File: src/rtl/display_scanner.sv
// Multiplexed 7-segment scanner: per-digit blanking + display windows, one frame
// snapshot of the hex word, leading-zero suppression and decimal point merge.
module display_scanner #(
    parameter int NUM_DIGITS      = 4,
    parameter int TICKS_PER_DIGIT = 50000,
    parameter int BLANK_TICKS     = 500
) (
    input  logic                    clk,
    input  logic                    rst,
    input  logic [4*NUM_DIGITS-1:0] value,
    input  logic [NUM_DIGITS-1:0]   dp_mask,
    input  logic                    lz_blank,
    output logic [3:0]              nibble,
    input  logic [8:0]              seg_in,
    output logic [8:0]              seg_out,
    output logic [NUM_DIGITS-1:0]   digit_en,
    output logic                    frame_start
);
    localparam int IW = (NUM_DIGITS > 1) ? $clog2(NUM_DIGITS) : 1;
    localparam int CW = $clog2(TICKS_PER_DIGIT);

    localparam logic [CW-1:0] BLANK_LAST = CW'(BLANK_TICKS - 1);
    localparam logic [CW-1:0] SHOW_LAST  = CW'(TICKS_PER_DIGIT - BLANK_TICKS - 1);
    localparam logic [IW-1:0] IDX_LAST   = IW'(NUM_DIGITS - 1);

    typedef enum logic {BLANK, SHOW} state_t;

    state_t                       state;
    logic [IW-1:0]                idx;
    logic [CW-1:0]                cnt;
    logic [NUM_DIGITS-1:0][3:0]   snap;
    logic [NUM_DIGITS-1:0]        dp_snap;
    logic                         lz_snap;
    logic [NUM_DIGITS-1:0]        supp;
    logic [NUM_DIGITS-1:0]        onehot;
    logic                         frame_edge;
    logic                         zero_run;

    assign nibble     = snap[idx];
    assign frame_edge = (state == BLANK) && (idx == '0) && (cnt == '0);

    // A digit is suppressed when it and every digit to its left are zero.
    always_comb begin
        zero_run = 1'b1;
        supp     = '0;
        for (int i = NUM_DIGITS - 1; i >= 0; i--) begin
            zero_run = zero_run && (snap[i] == 4'd0);
            supp[i]  = lz_snap && (i != 0) && zero_run;
        end
    end

    always_comb begin
        onehot      = '0;
        onehot[idx] = 1'b1;
    end

    always_ff @(posedge clk) begin
        if (rst) begin
            state       <= BLANK;
            idx         <= '0;
            cnt         <= '0;
            snap        <= '0;
            dp_snap     <= '0;
            lz_snap     <= 1'b0;
            seg_out     <= '0;
            digit_en    <= '0;
            frame_start <= 1'b0;
        end else begin
            frame_start <= frame_edge;
            if (frame_edge) begin
                snap    <= value;
                dp_snap <= dp_mask;
                lz_snap <= lz_blank;
            end

            case (state)
                BLANK: begin
                    if (cnt == BLANK_LAST) begin
                        state <= SHOW;
                        cnt   <= '0;
                    end else begin
                        cnt <= cnt + 1'b1;
                    end
                end
                SHOW: begin
                    if (cnt == SHOW_LAST) begin
                        state <= BLANK;
                        cnt   <= '0;
                        idx   <= (idx == IDX_LAST) ? '0 : idx + 1'b1;
                    end else begin
                        cnt <= cnt + 1'b1;
                    end
                end
                default: state <= BLANK;
            endcase

            // Outputs reflect the state of the cycle just ending.
            if (state == SHOW) begin
                if (supp[idx]) begin
                    seg_out  <= {1'b0, dp_snap[idx], 7'b0};
                    digit_en <= dp_snap[idx] ? onehot : '0;
                end else begin
                    seg_out  <= {seg_in[8], seg_in[7] | dp_snap[idx], seg_in[6:0]};
                    digit_en <= onehot;
                end
            end else begin
                seg_out  <= '0;
                digit_en <= '0;
            end
        end
    end
endmodule

File: config.mk
export PLATFORM = asap7
export DESIGN_NAME = display_scanner
export DESIGN_NICKNAME = d
export VERILOG_FILES = /design/src/rtl/display_scanner.sv
export SDC_FILE = /design/constraint.sdc
export NUM_CORES = 1
export LEC_CHECK = 0
export BUFFER_PORTS_ARGS = -buffer_cell BUFx2_ASAP7_75t_R
export CAP_MARGIN = 5
export CORE_MARGIN = 2
export CORE_UTILIZATION = 55
export CORNER = TC
export CTS_CLUSTER_DIAMETER = 25
export DETAILED_ROUTE_END_ITERATION = 6
export GPL_TIMING_DRIVEN = 0
export PLACE_DENSITY_LB_ADDON = 0.12
export SETUP_SLACK_MARGIN = 20.0
export SLEW_MARGIN = 20
export SYNTH_ARGS = -nofsm -noshare
export SYNTH_HDL_FRONTEND = slang
export SYNTH_SLANG_ARGS = --single-unit
File: constraint.sdc
# times in ps, capacitances in fF
create_clock -name clk -period 290 [get_ports clk]
set_input_delay 29 -clock clk [delete_from_list [all_inputs] [get_ports clk]]
set_output_delay 29 -clock clk [all_outputs]
set_load 2 [all_outputs]
File: asap7_excerpts/config.mk
# Some lines of asap7/config.mk
# A value set with ?= is a default, which the design's own settings replace.
export DONT_USE_CELLS          = *x1p*_ASAP7* *xp*_ASAP7*
export DONT_USE_CELLS          += SDF* ICG*
export PLACE_DENSITY ?= 0.60
export MIN_ROUTING_LAYER       ?= M2
export MIN_CLK_ROUTING_LAYER   ?= M4
export MAX_ROUTING_LAYER       ?= M7
File: asap7_excerpts/tech.lef
# Some lines of asap7/lef/asap7_tech_1x_201209.lef
LAYER M2
  TYPE ROUTING ;
  DIRECTION HORIZONTAL ;
  WIDTH 0.018 ;
  PITCH 0.045 0.036 ;
END M2
LAYER M3
  TYPE ROUTING ;
  DIRECTION VERTICAL ;
  PITCH 0.036 ;
  WIDTH 0.018 ;
END M3
LAYER M4
  TYPE ROUTING ;
  DIRECTION HORIZONTAL ;
  PITCH 0.048 ;
  WIDTH 0.024 ;
END M4
LAYER M5
  TYPE ROUTING ;
  DIRECTION VERTICAL ;
  PITCH 0.048 ;
  WIDTH 0.024 ;
END M5
LAYER M6
  TYPE ROUTING ;
  DIRECTION HORIZONTAL ;
  PITCH 0.064 ;
  WIDTH 0.032 ;
END M6
LAYER M7
  TYPE ROUTING ;
  DIRECTION VERTICAL ;
  PITCH 0.064 ;
  WIDTH 0.032 ;
  TYPE ROUTING ;
  DIRECTION VERTICAL ;
END M7
# Some lines of asap7/lef/asap7sc7p5t_28_R_1x_220121a.lef
SITE asap7sc7p5t
  CLASS CORE ;
  SIZE 0.054 BY 0.270 ;
END asap7sc7p5t
File: asap7_excerpts/setRC.tcl
# Some lines of asap7/setRC.tcl
# kohm/um and fF/um, for estimates until the routed wires are extracted.
set_layer_rc -layer M2 -resistance 4.62311E-02 -capacitance 1.84542E-01
set_layer_rc -layer M3 -resistance 3.63251E-02 -capacitance 1.53955E-01
set_layer_rc -layer M4 -resistance 2.03083E-02 -capacitance 1.89434E-01
set_layer_rc -layer M5 -resistance 1.93005E-02 -capacitance 1.71593E-01
set_layer_rc -layer M6 -resistance 1.18619E-02 -capacitance 1.76146E-01
set_layer_rc -layer M7 -resistance 1.25311E-02 -capacitance 1.47030E-01
set_wire_rc -signal -resistance 3.23151E-02 -capacitance 1.73323E-01
set_wire_rc -clock -resistance 5.13971E-02 -capacitance 1.44549E-01
File: asap7_excerpts/cells.lib
/* Excerpt of the cell library that the flow read, with its values unchanged. It holds, for a
   selection of cell families, the type with the most instances after synthesis of the first run. It
   also covers part of the worst setup path after synthesis of the first run. Delay tables are given
   for some arcs of that path, cut to the rows and columns near its slews and loads. The other
   tables are samples, cut to their first index points. Units and nominal conditions, the same in
   each file, are given once. Everything else is left out. */
/* asap7/lib/NLDM/asap7sc7p5t_AO_RVT_TT_nldm_211120.lib.gz */
library (asap7sc7p5t_AO_RVT_TT_nldm_211120) {
  delay_model : table_lookup;
  capacitive_load_unit (1,ff);
  leakage_power_unit : "1pW";
  time_unit : "1ps";
  voltage_unit : "1V";
  nom_temperature : 25;
  nom_voltage : 0.7;
  operating_conditions (PVT_0P7V_25C) {
    process : 1;
    temperature : 25;
    voltage : 0.7;
  }
  power_lut_template (power_template_7x7_x1) {
    variable_1 : input_transition_time;
    variable_2 : total_output_net_capacitance;
  }
  cell (AOI211x1_ASAP7_75t_R) {
    area : 0.17496;
    leakage_power () {
      value : 89.8689;
    }
    pin (Y) {
      direction : output;
      function : "(!A1 * !B * !C) + (!A2 * !B * !C)";
      internal_power () {
        related_pin : "C";
        when : "(!A1 * !A2 * !B)";
        rise_power (power_template_7x7_x1) {
          index_1 ("5, 10, 20");
          index_2 ("0.72, 1.44, 2.88");
          values ( \
            "0.226065, 0.229032, 0.231626", \
            "0.220536, 0.223399, 0.227724", \
            "0.21596, 0.219048, 0.220684" \
          );
        }
      }
    }
    pin (A1) {
      direction : input;
      capacitance : 0.821352;
    }
    pin (A2) {
      direction : input;
      capacitance : 0.905058;
    }
    pin (B) {
      direction : input;
      capacitance : 0.880672;
    }
    pin (C) {
      direction : input;
      capacitance : 0.96419;
    }
  }
}
/* asap7/lib/NLDM/asap7sc7p5t_INVBUF_RVT_TT_nldm_220122.lib.gz */
library (asap7sc7p5t_INVBUF_RVT_TT_nldm_211120) {
  cell (INVx1_ASAP7_75t_R) {
    area : 0.04374;
    leakage_power () {
      value : 51.1588;
    }
    pin (Y) {
      direction : output;
      function : "!A";
    }
    pin (A) {
      direction : input;
      capacitance : 0.619928;
    }
  }
}
/* asap7/lib/NLDM/asap7sc7p5t_OA_RVT_TT_nldm_211120.lib.gz */
library (asap7sc7p5t_OA_RVT_TT_nldm_211120) {
  lu_table_template (delay_template_7x7_x1) {
    variable_1 : input_net_transition;
    variable_2 : total_output_net_capacitance;
  }
  cell (OAI21x1_ASAP7_75t_R) {
    area : 0.11664;
    pin (Y) {
      direction : output;
      function : "(!A1 * !A2) + (!B)";
      timing () {
        related_pin : "A2";
        timing_sense : negative_unate;
        timing_type : combinational;
        cell_rise (delay_template_7x7_x1) {
          index_1 ("20, 40, 80");
          index_2 ("0.72, 1.44");
          values ( \
            "14.1583, 17.2087", \
            "17.7709, 21.4119", \
            "22.9054, 27.3503" \
          );
        }
      }
    }
    pin (A1) {
      direction : input;
      capacitance : 1.1124;
    }
    pin (A2) {
      direction : input;
      capacitance : 0.952497;
    }
    pin (B) {
      direction : input;
      capacitance : 1.25069;
    }
  }
}
/* asap7/lib/NLDM/asap7sc7p5t_SEQ_RVT_TT_nldm_220123.lib */
library (asap7sc7p5t_SEQ_RVT_TT_nldm_220123) {
  lu_table_template (delay_template_7x7) {
    variable_1 : input_net_transition;
    variable_2 : total_output_net_capacitance;
  }
  power_lut_template (passive_power_template_7x1) {
    variable_1 : input_transition_time;
  }
  cell (DFFHQNx1_ASAP7_75t_R) {
    area : 0.2916;
    leakage_power () {
      value : 229.737;
    }
    pin (QN) {
      direction : output;
      function : "IQN";
      timing () {
        related_pin : "CLK";
        timing_sense : non_unate;
        timing_type : rising_edge;
        cell_fall (delay_template_7x7) {
          index_1 ("5, 10");
          index_2 ("2.88, 5.76");
          values ( \
            "58.9449, 71.3712", \
            "60.6831, 73.1098" \
          );
        }
      }
    }
    pin (CLK) {
      direction : input;
      capacitance : 0.474736;
      internal_power () {
        when : "(!D * !QN)";
        fall_power (passive_power_template_7x1) {
          index_1 ("5, 10, 20");
          values ( \
            "0.573837, 0.570405, 0.564506" \
          );
        }
      }
    }
    pin (D) {
      direction : input;
      capacitance : 0.558822;
    }
    ff (IQN,IQNN) {
      clocked_on : "CLK";
      next_state : "!D";
    }
  }
}
/* asap7/lib/NLDM/asap7sc7p5t_SIMPLE_RVT_TT_nldm_211120.lib.gz */
library (asap7sc7p5t_SIMPLE_RVT_TT_nldm_211120) {
  lu_table_template (delay_template_7x7_x1) {
    variable_1 : input_net_transition;
    variable_2 : total_output_net_capacitance;
  }
  cell (AND4x1_ASAP7_75t_R) {
    area : 0.10206;
    leakage_power () {
      value : 92.1278;
    }
    pin (Y) {
      direction : output;
      function : "(A * B * C * D)";
    }
    pin (A) {
      direction : input;
      capacitance : 0.59462;
    }
    pin (B) {
      direction : input;
      capacitance : 0.552521;
    }
    pin (C) {
      direction : input;
      capacitance : 0.549304;
    }
    pin (D) {
      direction : input;
      capacitance : 0.567779;
    }
  }
  cell (AND4x2_ASAP7_75t_R) {
    area : 0.11664;
    pin (Y) {
      direction : output;
      function : "(A * B * C * D)";
      timing () {
        related_pin : "D";
        timing_sense : positive_unate;
        timing_type : combinational;
        cell_rise (delay_template_7x7_x1) {
          index_1 ("10, 20");
          index_2 ("1.44, 2.88");
          values ( \
            "36.7973, 41.5265", \
            "38.3768, 43.1163" \
          );
        }
      }
    }
    pin (A) {
      direction : input;
      capacitance : 0.594102;
    }
    pin (B) {
      direction : input;
      capacitance : 0.551155;
    }
    pin (C) {
      direction : input;
      capacitance : 0.548683;
    }
    pin (D) {
      direction : input;
      capacitance : 0.565816;
    }
  }
  cell (OR4x2_ASAP7_75t_R) {
    area : 0.11664;
    pin (Y) {
      direction : output;
      function : "(A) + (B) + (C) + (D)";
      timing () {
        related_pin : "A";
        timing_sense : positive_unate;
        timing_type : combinational;
        cell_fall (delay_template_7x7_x1) {
          index_1 ("10, 20");
          index_2 ("2.88, 5.76, 11.52");
          values ( \
            "46.1792, 53.568, 65.5786", \
            "48.3726, 55.7825, 67.7893" \
          );
        }
      }
    }
    pin (A) {
      direction : input;
      capacitance : 0.594252;
    }
    pin (B) {
      direction : input;
      capacitance : 0.551577;
    }
    pin (C) {
      direction : input;
      capacitance : 0.548324;
    }
    pin (D) {
      direction : input;
      capacitance : 0.565738;
    }
  }
}
**Yosys cells after proc, flatten, opt, wreduce, memory -nomap -nowiden**

Cells that the tools add are included.
W data, S select, Z words.

- Bits in read-only memories: 0
- Input bits: 32
- Bits in registers: 54
- Word-level logic and storage cells: 56
- Output and inout bits: 18
- RAM bits: 0
- Latch bits: 0
- Memories: 0

- Multiplexer cells: 18
- Multipliers: 0
- Divide/modulo/power cells: 0
- Bitwise logic cells: 2
- Reduce and logical (&&, ||, !) cells: 16
- Shift operators: 0
- Equality and inequality tests: 3
- Add/sub/neg operators: 2
- Order comparisons: 2

Operator list:

| operator | number |
|---|---|
| $mux W16 | 2 |
| $pmux W16 S2 | 1 |
| $add A16 B1 Y16 const B | 1 |
| $eq A16 B16 Y1 const B | 1 |
| $eq A16 B9 Y1 const B | 1 |
| $logic_not A16 Y1 | 1 |
| $logic_not A4 Y1 | 3 |
| $mux W4 | 3 |
| $bmux W4 S2 | 1 |
| $logic_and A1 B1 Y1 | 8 |
| $mux W8 | 1 |
| $mux W1 | 5 |
| $bmux W1 S2 | 2 |
| $lt A2 B3 Y1 const B | 1 |
| $reduce_or A3 Y1 | 1 |
| $add A2 B1 Y2 const B | 1 |
| $demux W1 S2 | 1 |
| $eq A2 B2 Y1 const B | 1 |
| $ge A2 B1 Y1 const B | 1 |
| $logic_not A2 Y1 | 1 |
| $mux W2 | 1 |
| $pmux W1 S2 | 1 |
| $reduce_and A2 Y1 | 1 |
| $reduce_or A2 Y1 | 1 |
| 2 further kinds | 2 |

**Logic depth before layout (Yosys ltp)**

Gate-level depths: netlist of the first run.

- Depth after elaboration: 7
- Mapped depth: 6
- Depth with buffers taken out: 4

**Worst setup path after synthesis of the first run**

No wires, ideal clock.

- Path type: flip-flop to flip-flop
- Start point: register cnt[4]
- End point: register cnt[14]
- Data arrival time: 240.4 ps
- Stages on the path, launching flop included: 6
- Setup time: 20.5 ps
- Setup slack: 29.0 ps
- Path buffers: 1
- Required time: 269.5 ps
- Period minus slack after synthesis: 261.0 ps
- Cell sequence: DFFHQNx1 > OR5x1 > BUFx6f > OR4x2 > OAI21x1 > AND4x2

- Word-level cells in the longest chain between the ends: 3
- Elaborated cells on any way between the ends: 6
- Classes of those cells: add/sub (1); eq/ne (2); mux (3)

RTL lines:

| what | line | RTL |
|---|---|---|
| start: declaration | 30 | `logic [CW-1:0] cnt;` |
| start signal: assignment | 82 | `cnt <= cnt + 1'b1;` |
| start signal: assignment | 91 | `cnt <= cnt + 1'b1;` |
| $add A16 B1 Y16 (tied with other cells) | 82, 91 |  |
| $mux W16 (on tied branches) | 86, 78 |  |
| $pmux W16 S2 (*) | 76 | `case (state)` |

Mark *: on every way between the ends. The rest lies on a longest branch, timed or not.
A chain may end at the register's enable or synchronous reset.

**Final worst setup path of the first run**

- Start point: register idx[1]
- End point: output nibble[3]

- Word-level cells in the longest chain between the ends: 2

RTL lines:

| what | line | RTL |
|---|---|---|
| start: declaration | 29 | `logic [IW-1:0] idx;` |
| start signal: assignment | 89 | `idx <= (idx == IDX_LAST) ? '0 : idx + 1'b1;` |
| $bmux W4 S2 | 39 | `assign nibble = snap[idx];` |
| $mux W4 (implied by the code) | 39 |  |
| end: declaration | 13 | `output logic [3:0] nibble,` |

No other way between the ends. The select of a mux whose other input is x is not followed.

**Use of the excerpt's cells after synthesis of the first run**

Cells by type:

| cell | number | area (sq um) |
|---|---|---|
| DFFHQNx1 | 54 | 15.746 |
| INVx1 | 46 | 2.012 |
| AND4x1 | 35 | 3.572 |
| AOI211x1 | 21 | 3.674 |
| OAI21x1 | 11 | 1.283 |
| AND4x2 | 1 | 0.117 |
| OR4x2 | 1 | 0.117 |
| other types (21) | 122 | 11.956 |
| total | 291 | 38.477 |

**Cell delays on the worst setup path before layout of the first run**

No wires, ideal clock.

- Path type: flip-flop to flip-flop
- Clock arrival at the launching flip-flop: 0.0 ps

Arcs:

| cell | pins | transitions | input slew (ps) | load capacitance (fF) | arc delay (ps) |
|---|---|---|---|---|---|
| DFFHQNx1 | CLK to QN | rise to fall | 0.0 | 4.22 | 63.0 |
| OR5x1 | E to Y | fall to fall | 43.4 | 1.20 | 55.1 |
| BUFx6f | A to Y | fall to fall | 19.9 | 5.85 | 23.5 |
| OR4x2 | A to Y | fall to fall | 11.5 | 3.96 | 49.3 |
| OAI21x1 | A2 to Y | fall to rise | 26.4 | 0.57 | 14.6 |
| AND4x2 | D to Y | rise to rise | 16.5 | 0.56 | 34.9 |

- Data arrival time: 240.4 ps
- Required time: 269.5 ps
- Setup slack: 29.0 ps

==> results of run 1 <==
[routing by layer]
layer	global-route usage [%]	up-vias	part of all wire [%]	wire length, µm
M5	1.50	0	3.4	27
M4	1.99	29	10	84
M2	15.1	1563	41	329
M7	0	-	0	0
M3	11.4	173	45	364
M1	-	1208	-	-
M6	0	0	0	0
[logic make-up (layout without fill, tap and decap cells)]
| group | Yosys count | after routing | synth area share (%) |
|---|---|---|---|
| buffers and inverters | 66 | 163 | 9.59 |
| flip-flops | 54 | 54 | 40.9 |
| XOR/XNOR | 3 | 3 | 1.25 |
| AND/OR/NAND/NOR | 119 | 119 | 30.1 |
| AO/OA/AOI/OAI | 49 | 49 | 18.1 |
[sequential cells by signal (all words and copies together) (netlist names)]
signal / cells
state: 1
dp_snap: 4
frame_start: 1
lz_snap: 1
idx: 2
snap: 16
seg_out: 9
digit_en: 4
cnt: 16
[worst paths after layout]
path | endpoint
worst max register to register | cnt[11]
worst min register to register | snap[13]
worst max-delay path | nibble[3]
worst min-delay path | seg_out[7]
[area by class of cell]
cell class / count / area, µm² / share of cell area [%]
multi-input cells: 171 / 19.1 / 39.4
flip-flops and latches: 54 / 15.8 / 32.6
repair buffers: 89 / 6.95 / 14.4
inverters: 46 / 2.03 / 4.19
plain buffers: 20 / 1.85 / 3.83
well taps: 60 / 1.75 / 3.62
clock buffers: 7 / 0.875 / 1.81
clock inverters: 1 / 0.0729 / 0.151
[synthesized netlist by cell type]
| cell | number | area share [%] |
|---|---|---|
| AND5x1 | 3 | 0.91 |
| BUFx4f | 1 | 0.30 |
| BUFx2 | 15 | 2.8 |
| AND4x2 | 1 | 0.30 |
| OR3x1 | 12 | 2.7 |
| AND2x2 | 14 | 3.2 |
| OR2x4 | 1 | 0.30 |
| OR2x2 | 8 | 1.8 |
| OAI21x1 | 11 | 3.3 |
| NAND3x1 | 2 | 0.83 |
| OR5x1 | 5 | 1.5 |
| AO21x1 | 6 | 1.4 |
| NAND2x1 | 17 | 3.9 |
| NOR2x1 | 4 | 0.91 |
| OR4x2 | 1 | 0.30 |
| AOI211x1 | 21 | 9.5 |
| OR4x1 | 4 | 1.1 |
| XOR2x2 | 3 | 1.3 |
| AND3x1 | 10 | 2.3 |
| BUFx3 | 2 | 0.45 |
| BUFx6f | 2 | 0.76 |
| OA211x2 | 6 | 1.8 |
| NOR3x1 | 2 | 0.83 |
| AND4x1 | 35 | 9.3 |
| DFFHQNx1 | 54 | 41 |
| OA31x2 | 2 | 1.1 |
| AOI21x1 | 3 | 0.91 |
| INVx1 | 46 | 5.2 |
[through the flow]
stage	hold slack (ps)	cell area [µm²]	TNS, ps	std cells
after global placement	52.9	43.7	0	399
after CTS	5.08	47.0	0	434
after floorplan	36.0	38.5	0	291
after detailed placement	53.0	43.7	0	399
after global routing	2.83	48.3	-19.5	448
final	5.45	48.3	0	448
[power breakdown]
part	switching [mW]	internal (mW)	total, mW
clock	0.0711	0.0567	0.128
combinational	0.0381	0.0406	0.0787
sequential	0.0101	0.235	0.245
total	0.119	0.332	0.452
[critical path, cell delays in order (launching register included)]
cell,delay [ps]
DFFHQNx1,68
BUFx6f,26
BUFx6f,18
NAND2x1,7
OA211x2,35
AO21x1,23
BUFx3,20
[what timing repair did]
action | 4_1_cts | 5_1_grt
setup buffers | 9 | 14
hold endpoints to repair | 11 | 0
gates resized for setup | 8 | 2
setup endpoints to repair | 17 | 27
pin swaps | 1 | 1
hold buffers | 18 | 0
==> metrics.csv, run 1 <==
metric,value,unit
clk-insertion-delay-late,61,ps
rsz0062_at_grt,yes,
period_minus_slack,287,ps
die-area,153,µm²
setup_violations,0,
finalPower,0.452,mW
via_per_inst,6.64,
fin_util,72.2,%
hold_start,seg_in[7],
cts_max_level,2,
cp.arrival,258,ps
clock_skew,7.40,ps
cp-end-kind,output port,
nNetsFinal,419,
grt_pass1_vias,2675,
fp.dieH,12.4,µm
worst_slack,3.09,ps
coreArea,66.9,µm²
slew_viol_final,0,
hpwl,571,µm
final_cell_mix,"BUFx2, DFFHQNx1, INVx1",
cp.required,261,ps
finalCritPeriodShare,98.9,%
hold_depth,3,
gp_congestion,0.554,
drive_gt1_share,40.2,%
fill_cells,350,
track_usage,6.16,%
root_buffer,BUFx2,
critPathMaxFanout,8,
fmax,3.49,GHz
synthDistinctLibCells,28,
wl,805,µm
first_pass_iters,4,
initial_utilization,57.5,%
powerDensity,9340,nW/µm²
power_leakage,44.9,nW
clock-sinks,54,
rrSetupSlack,25,ps
irDropWorstVdd,2.99,mV
tightest_slew,66.3,ps
syn_area,38.5,µm²
grt-ovfl-total,0,
run_status,"finished, final reports clean",
maxCapViolations,0,
path_clk_slew,51,ps
port_buffers,48,
r2r_cells,6,
io_pins,50,
cts_tree,built,
max-slew-margin-rel,79.3,%
finalHoldViolCount,0,
setup.worst_path.start_class,register,
syn-num-nets,323,
cts_buffers,5,
yosysSeqAreaShare,40.9,%
antenna_cells,0,
postRouteAntennaNets,0,
die_w,12.4,µm
dr_total_vias,2973,
postSynthAreaPerCell,0.132,µm²
crit_start,idx[1],
holdCritPathClass,in -> reg,
grt_max_degree,17,
clock_path_buffers,2,
ys_warn_count,1,
final_common_cell,BUFx2,
drt_iter0_drc,87,
drc,0,
grt_pass1_wl,1.26,mm
synth_cells,291,
dp_slack,18.4,ps
critPathKind,reg -> out,
area_growth,25.7,%
ys_ff_latch,54,
wl_per_cell,1.80,µm
reg2reg_from,cnt[1],
rows,30,
Note: power is estimated with default switching activity, not from simulation.
==> run 2, diff against run 1 <==
--- a/config.mk
+++ b/config.mk
@@ -10,11 +10,11 @@
 export CORE_MARGIN = 2
 export CORE_UTILIZATION = 55
 export CORNER = TC
+export CTS_BUF_LIST = BUFx4_ASAP7_75t_R BUFx8_ASAP7_75t_R
 export CTS_CLUSTER_DIAMETER = 25
 export DETAILED_ROUTE_END_ITERATION = 6
 export GPL_TIMING_DRIVEN = 0
 export PLACE_DENSITY_LB_ADDON = 0.12
-export SETUP_SLACK_MARGIN = 20.0
 export SLEW_MARGIN = 20
 export SYNTH_ARGS = -nofsm -noshare
 export SYNTH_HDL_FRONTEND = slang
==> run 2 against run 1 <==
Net effect: count of clock-buffer cells in the layout shrank 1; sequential share of layout area grew 1.5 points; global-route usage shrank 0.13 points; cell area shrank 4.4%; combinational power shrank 8.1%; clock power shrank 12%; worst setup slack gained 5.2 ps; worst hold slack lost 1.4 ps; critical path depth shrank 1; sequential power is essentially flat; via count shrank 5.3%; critical endpoint is now nibble[1].
==> metrics.csv, run 2 (synthesized netlist as in run 1, its figures left out) <==
metric,value,unit,change
fin_util,69.1,%,-3.2 points
grt_max_degree,17,,unchanged
irDropWorstVdd,2.73,mV,-8.6%
postRouteAntennaNets,0,,unchanged
tightest_slew,64.5,ps,-1.83 ps
grt_pass1_wl,1.23,mm,-2.6%
stdcell_count,426,,-4.9%
power_leakage,40.8,nW,-9.0%
maxCapViolations,0,,unchanged
area_growth,20.2,%,
hold_depth,3,,unchanged
reg2reg_from,cnt[3],,
initial_utilization,57.5,%,unchanged
r2r_cells,5,,-1
rows,30,,unchanged
track_usage,6.03,%,-0.13 points
first_pass_iters,3,,-1
cp-end-kind,output port,,
rsz0062_at_grt,no,,
fill_cells,369,,+5.4%
dr_total_vias,2816,,-5.3%
clock_skew,3.90,ps,-3.50 ps
cts_max_level,2,,unchanged
whs,4.04,ps,-1.42 ps
coreArea,66.9,µm²,unchanged
critPathMaxFanout,10,,+2
clock-sinks,54,,unchanged
drc,0,,unchanged
fp.dieH,12.4,µm,unchanged
run_status,"finished, final reports clean",,
antenna_cells,0,,unchanged
hpwl,571,µm,unchanged
final_common_cell,BUFx2,,
reg2reg_to,cnt[11],,
final_cell_mix,"BUFx2, DFFHQNx1, INVx1",,
drt_iter0_drc,94,,+8.0%
place_inst,399,,unchanged
worstHoldEndpoint,lz_snap,,
wl_per_cell,1.83,µm,+1.8%
gp_congestion,0.554,,unchanged
die_w,12.4,µm,unchanged
holdCritPathClass,in -> reg,,
setup.worst_path.start_class,register,,
finalSetupTns,0,ps,unchanged
cp.required,261,ps,about the same
via_per_inst,6.61,,-0.39%
rrSetupSlack,20,ps,-5 ps
clock_path_buffers,2,,unchanged
worst_slack,8.26,ps,+5.16 ps
slew_viol_final,0,,unchanged
period_minus_slack,282,ps,-5.16 ps
die-area,153,µm²,unchanged
register_area,15.7,µm²,about the same
cts_buffers,5,,unchanged
cp.arrival,253,ps,-5 ps
fmax,3.55,GHz,+1.8%
wl,779,µm,-3.2%
critPathKind,reg -> out,,
grt_pass1_vias,2566,,-4.1%
multi_input_area,19.0,µm²,about the same
path_clk_slew,30,ps,-21 ps
dp_slack,18.4,ps,unchanged
port_buffers,48,,unchanged
hold_start,rst,,
largest_registers,"cnt: 16 flops, snap: 16 flops, seg_out: 9 flops",,
powerDensity,9310,nW/µm²,-0.41%
nNetsFinal,397,,-5.3%
drive_gt1_share,36.3,%,-3.9 points
io_pins,50,,unchanged
root_buffer,BUFx4,,
cts_tree,built,,
setup_violations,0,,unchanged
finalCritPeriodShare,97.2,%,-1.8 points
max-slew-margin-rel,79.9,%,+0.57 points
clk-insertion-delay-late,59,ps,-2 ps
finalHoldViolCount,0,,unchanged
grt-ovfl-total,0,,unchanged
## run 2: final cells by class
class                   instances  share of cell area (%)
well taps                      60                    3.78
clock buffers                   6                    1.32
flip-flops and latches         54                    34.1
plain buffers                  20                    4.19
repair buffers                 67                    10.7
inverters                      46                    4.42
clock inverters                 2                   0.347
multi-input cells             171                    41.2
## run 2: where the power goes
part           switching [mW]  internal [mW]
Sequential             0.0103          0.236
Clock                  0.0712         0.0408
Combinational          0.0362         0.0360
## run 2: worst max-delay path by stage
stage | startpoint | endpoint | slack (ps) | depth (start not counted)
floorplan | cnt[4] | cnt[14] | 29 | 5
global route | idx[1] | nibble[1] | 0.3 | 5
finish | idx[1] | nibble[1] | 8 | 5
CTS | idx[0] | nibble[1] | 2 | 4
global placement | idx[1] | seg_out[3] | 19 | 5
detailed placement | idx[1] | seg_out[3] | 18 | 5
## run 2: timing repair
| action | 4_1_cts | 5_1_grt |
|---|---|---|
| hold endpoints to repair | 10 | 6 |
| hold buffers | 9 | 6 |
| resized for setup | 3 | 6 |
| pin swaps | 0 | 0 |
| setup endpoints to repair | 4 | 4 |
| setup buffers | 1 | 2 |
| cloned | 0 | 1 |
## run 2: worst max-delay path, stage by stage, from the launching register on
cell and delay (ps):
DFFHQNx1 67, BUFx6f 29, BUFx12f 20, OA211x2 32, AO21x1 23, BUFx2 22
## run 2: layer usage
layer | wire [µm] | global-route usage, %
M7 | 0 | 0
M6 | 0 | 0
M5 | 27 | 1.82
M4 | 74 | 1.81
M3 | 352 | 10.9
M2 | 325 | 14.9
## run 2: per-stage QoR
| step | total power [mW] | cell area (µm²) |
|---|---|---|
| 2_1_floorplan | 0.307 | 38.5 |
| 3_3_place_gp | 0.323 | 43.7 |
| 3_5_place_dp | 0.324 | 43.7 |
| 4_1_cts | 0.429 | 45.3 |
| 5_1_grt | 0.443 | 46.2 |
| 6_report | 0.430 | 46.2 |
==> run 3, diff against run 2 <==
--- a/config.mk
+++ b/config.mk
@@ -10,7 +10,6 @@
 export CORE_MARGIN = 2
 export CORE_UTILIZATION = 55
 export CORNER = TC
-export CTS_BUF_LIST = BUFx4_ASAP7_75t_R BUFx8_ASAP7_75t_R
 export CTS_CLUSTER_DIAMETER = 25
 export DETAILED_ROUTE_END_ITERATION = 6
 export GPL_TIMING_DRIVEN = 0
==> run 3 against run 2 <==
Net effect: worst hold slack worse by 0.84 ps; largest power group unchanged; worst setup slack worse by 4.4 ps; die area stayed put; maximum frequency is 1.5% lower; clock skew is 3.2 ps higher; largest cell class unchanged; highest routed layer unchanged; wire length is 0.64% lower; via count is 1.4% higher.
==> metrics.csv, run 3 (synthesized netlist as in run 1, its figures left out) <==
metric,value,unit,change
switchingPower,0.118,mW,+0.61%
die_w,12.4,µm,unchanged
final_common_cell,BUFx2,,
slowest_stage,DFFHQNx1,,
rows,30,,unchanged
nNetsFinal,401,,+1.0%
stdcell_count,430,,+0.94%
first_pass_iters,2,,-1
dr_total_vias,2855,,+1.4%
grt-ovfl-total,0,,unchanged
rsz0062_at_grt,yes,,
hpwl,571,µm,unchanged
drc,0,,unchanged
root_buffer,BUFx2,,
tightest_slew,64.4,ps,-0.0811 ps
drt_iter0_drc,80,,-15%
clock_power_share,28.7,%,+2.7 points
area_growth,21.3,%,
wl_m4,81,µm,+9.5%
run_status,"finished, final reports clean",,
wl,774,µm,-0.64%
clock_skew,7.11,ps,+3.21 ps
cp-end-kind,output port,,
path_cells,BUFx6f -> BUFx6f -> NAND2x1 -> OA211x2 -> AO21x1 -> BUFx3,,
largest_registers,"cnt: 16 flops, snap: 16 flops, seg_out: 9 flops",,
gp_congestion,0.554,,unchanged
path_delay_family,flip-flops,,
track_usage,6.10,%,+0.069 points
p_sw_share,26.5,%,-0.85 points
setup.worst_path.start_class,register,,
powerDensity,9580,nW/µm²,+2.9%
antenna_cells,0,,unchanged
io_pins,50,,unchanged
fmax,3.49,GHz,-1.5%
setup_violations,0,,unchanged
grt_pass1_wl,1.25,mm,+1.5%
clk-insertion-delay-late,61,ps,about the same
irDropWorstVdd,2.99,mV,+9.5%
path_buf_inv,3,,unchanged
grt_pass1_vias,2631,,+2.5%
wl_per_cell,1.80,µm,-1.6%
finalCritPeriodShare,98.7,%,+1.5 points
die-area,153,µm²,unchanged
place_inst,399,,unchanged
cts_buffers,5,,unchanged
cp_slowest_stage_delay,68,ps,about the same
comb_power_share,16.4,%,-0.4 points
path_clk_slew,51,ps,+21 ps
via_per_inst,6.64,,+0.44%
final_cell_mix,"BUFx2, DFFHQNx1, INVx1",,
power_leakage,41.4,nW,+1.3%
period_minus_slack,286,ps,+4.39 ps
finalSetupTns,0,ps,unchanged
cts_tree,built,,
holdCritPathClass,in -> reg,,
m3RoutedLength,340,µm,-3.4%
postRouteAntennaNets,0,,unchanged
cp.required,261,ps,about the same
port_buffers,48,,unchanged
initial_utilization,57.5,%,unchanged
grt_max_degree,17,,unchanged
maxCapViolations,0,,unchanged
drive_gt1_share,36.8,%,+0.42 points
fp.dieH,12.4,µm,unchanged
cp.arrival,257,ps,+4 ps
finalHoldViolCount,0,,unchanged
slew_viol_final,0,,unchanged
intPower,0.328,mW,+5.1%
power.share.sequential,54.9,%,-2.3 points
clock_path_buffers,2,,unchanged
critPathMaxFanout,8,,-2
cp_common_cell,BUFx6f,,
cts_max_level,2,,unchanged
coreArea,66.9,µm²,unchanged
max-slew-margin-rel,79.9,%,about the same
critPathKind,reg -> out,,
clock-sinks,54,,unchanged
m2_length,324,µm,-0.31%
## run 3: area by class of cell
cell class,count,area [µm²]
buffer,20,1.82
clock buffer,7,0.875
clock inverter,1,0.0729
fill,361,20.3
inverter,46,2.03
multi-input combinational,171,19.0
sequential,54,15.7
tap,60,1.75
timing repair buffer,71,5.32
## run 3: path summary, 6_finish.rpt
kind	start	end	slack (ps)	cells past startpoint
worst max register to register	cnt[3]	cnt[14]	14	5
worst max-delay path	idx[1]	nibble[3]	4	6
worst min-delay path	seg_in[7]	seg_out[7]	3	3
worst min register to register	snap[13]	snap[13]	58	1
## run 3: through the flow
stage	hold WS, ps	worst slack (ps)	utilization (%)	total power, mW	instance area [µm²]
final	3.19	3.87	69.7	0.447	46.7
after global routing	2.83	-5.59	69.7	0.458	46.7
after detailed placement	53.0	18.4	65.3	0.324	43.7
after global placement	52.9	18.9	65.3	0.323	43.7
after floorplan	36.0	29.0	-	0.307	38.5
after CTS	5.08	0.168	69.5	0.446	46.5
## run 3: worst reg2reg max path, stage by stage, from the launching register on
cell	delay, ps
DFFHQNx1	78
OR5x1	57
BUFx6f	25
OR4x2	53
OAI21x1	16
AND4x2	35
## run 3: what timing repair did
item / CTS / global route
setup buffers: 4 / 1
gates resized for setup: 3 / 4
cloned: 0 / 0
hold buffers: 18 / 0
hold endpoints to repair: 11 / 0
setup endpoints to repair: 4 / 4
## run 3: metal layers
layer | track usage [%] | vias up | share of wire, %
M3 | 11.3 | 150 | 44
M2 | 14.9 | 1502 | 42
M1 | - | 1172 | -
M7 | 0 | - | 0
M5 | 1.50 | 0 | 3.5
M4 | 1.99 | 31 | 10
M6 | 0 | 0 | 0
## run 3: power by group through the flow
stage	sequential, mW	clock (mW)	combinational [mW]
global route	0.246	0.135	0.0770
detailed placement	0.255	0	0.0685
CTS	0.245	0.128	0.0728
global placement	0.255	0	0.0680
finish	0.245	0.128	0.0731
floorplan	0.254	0	0.0535
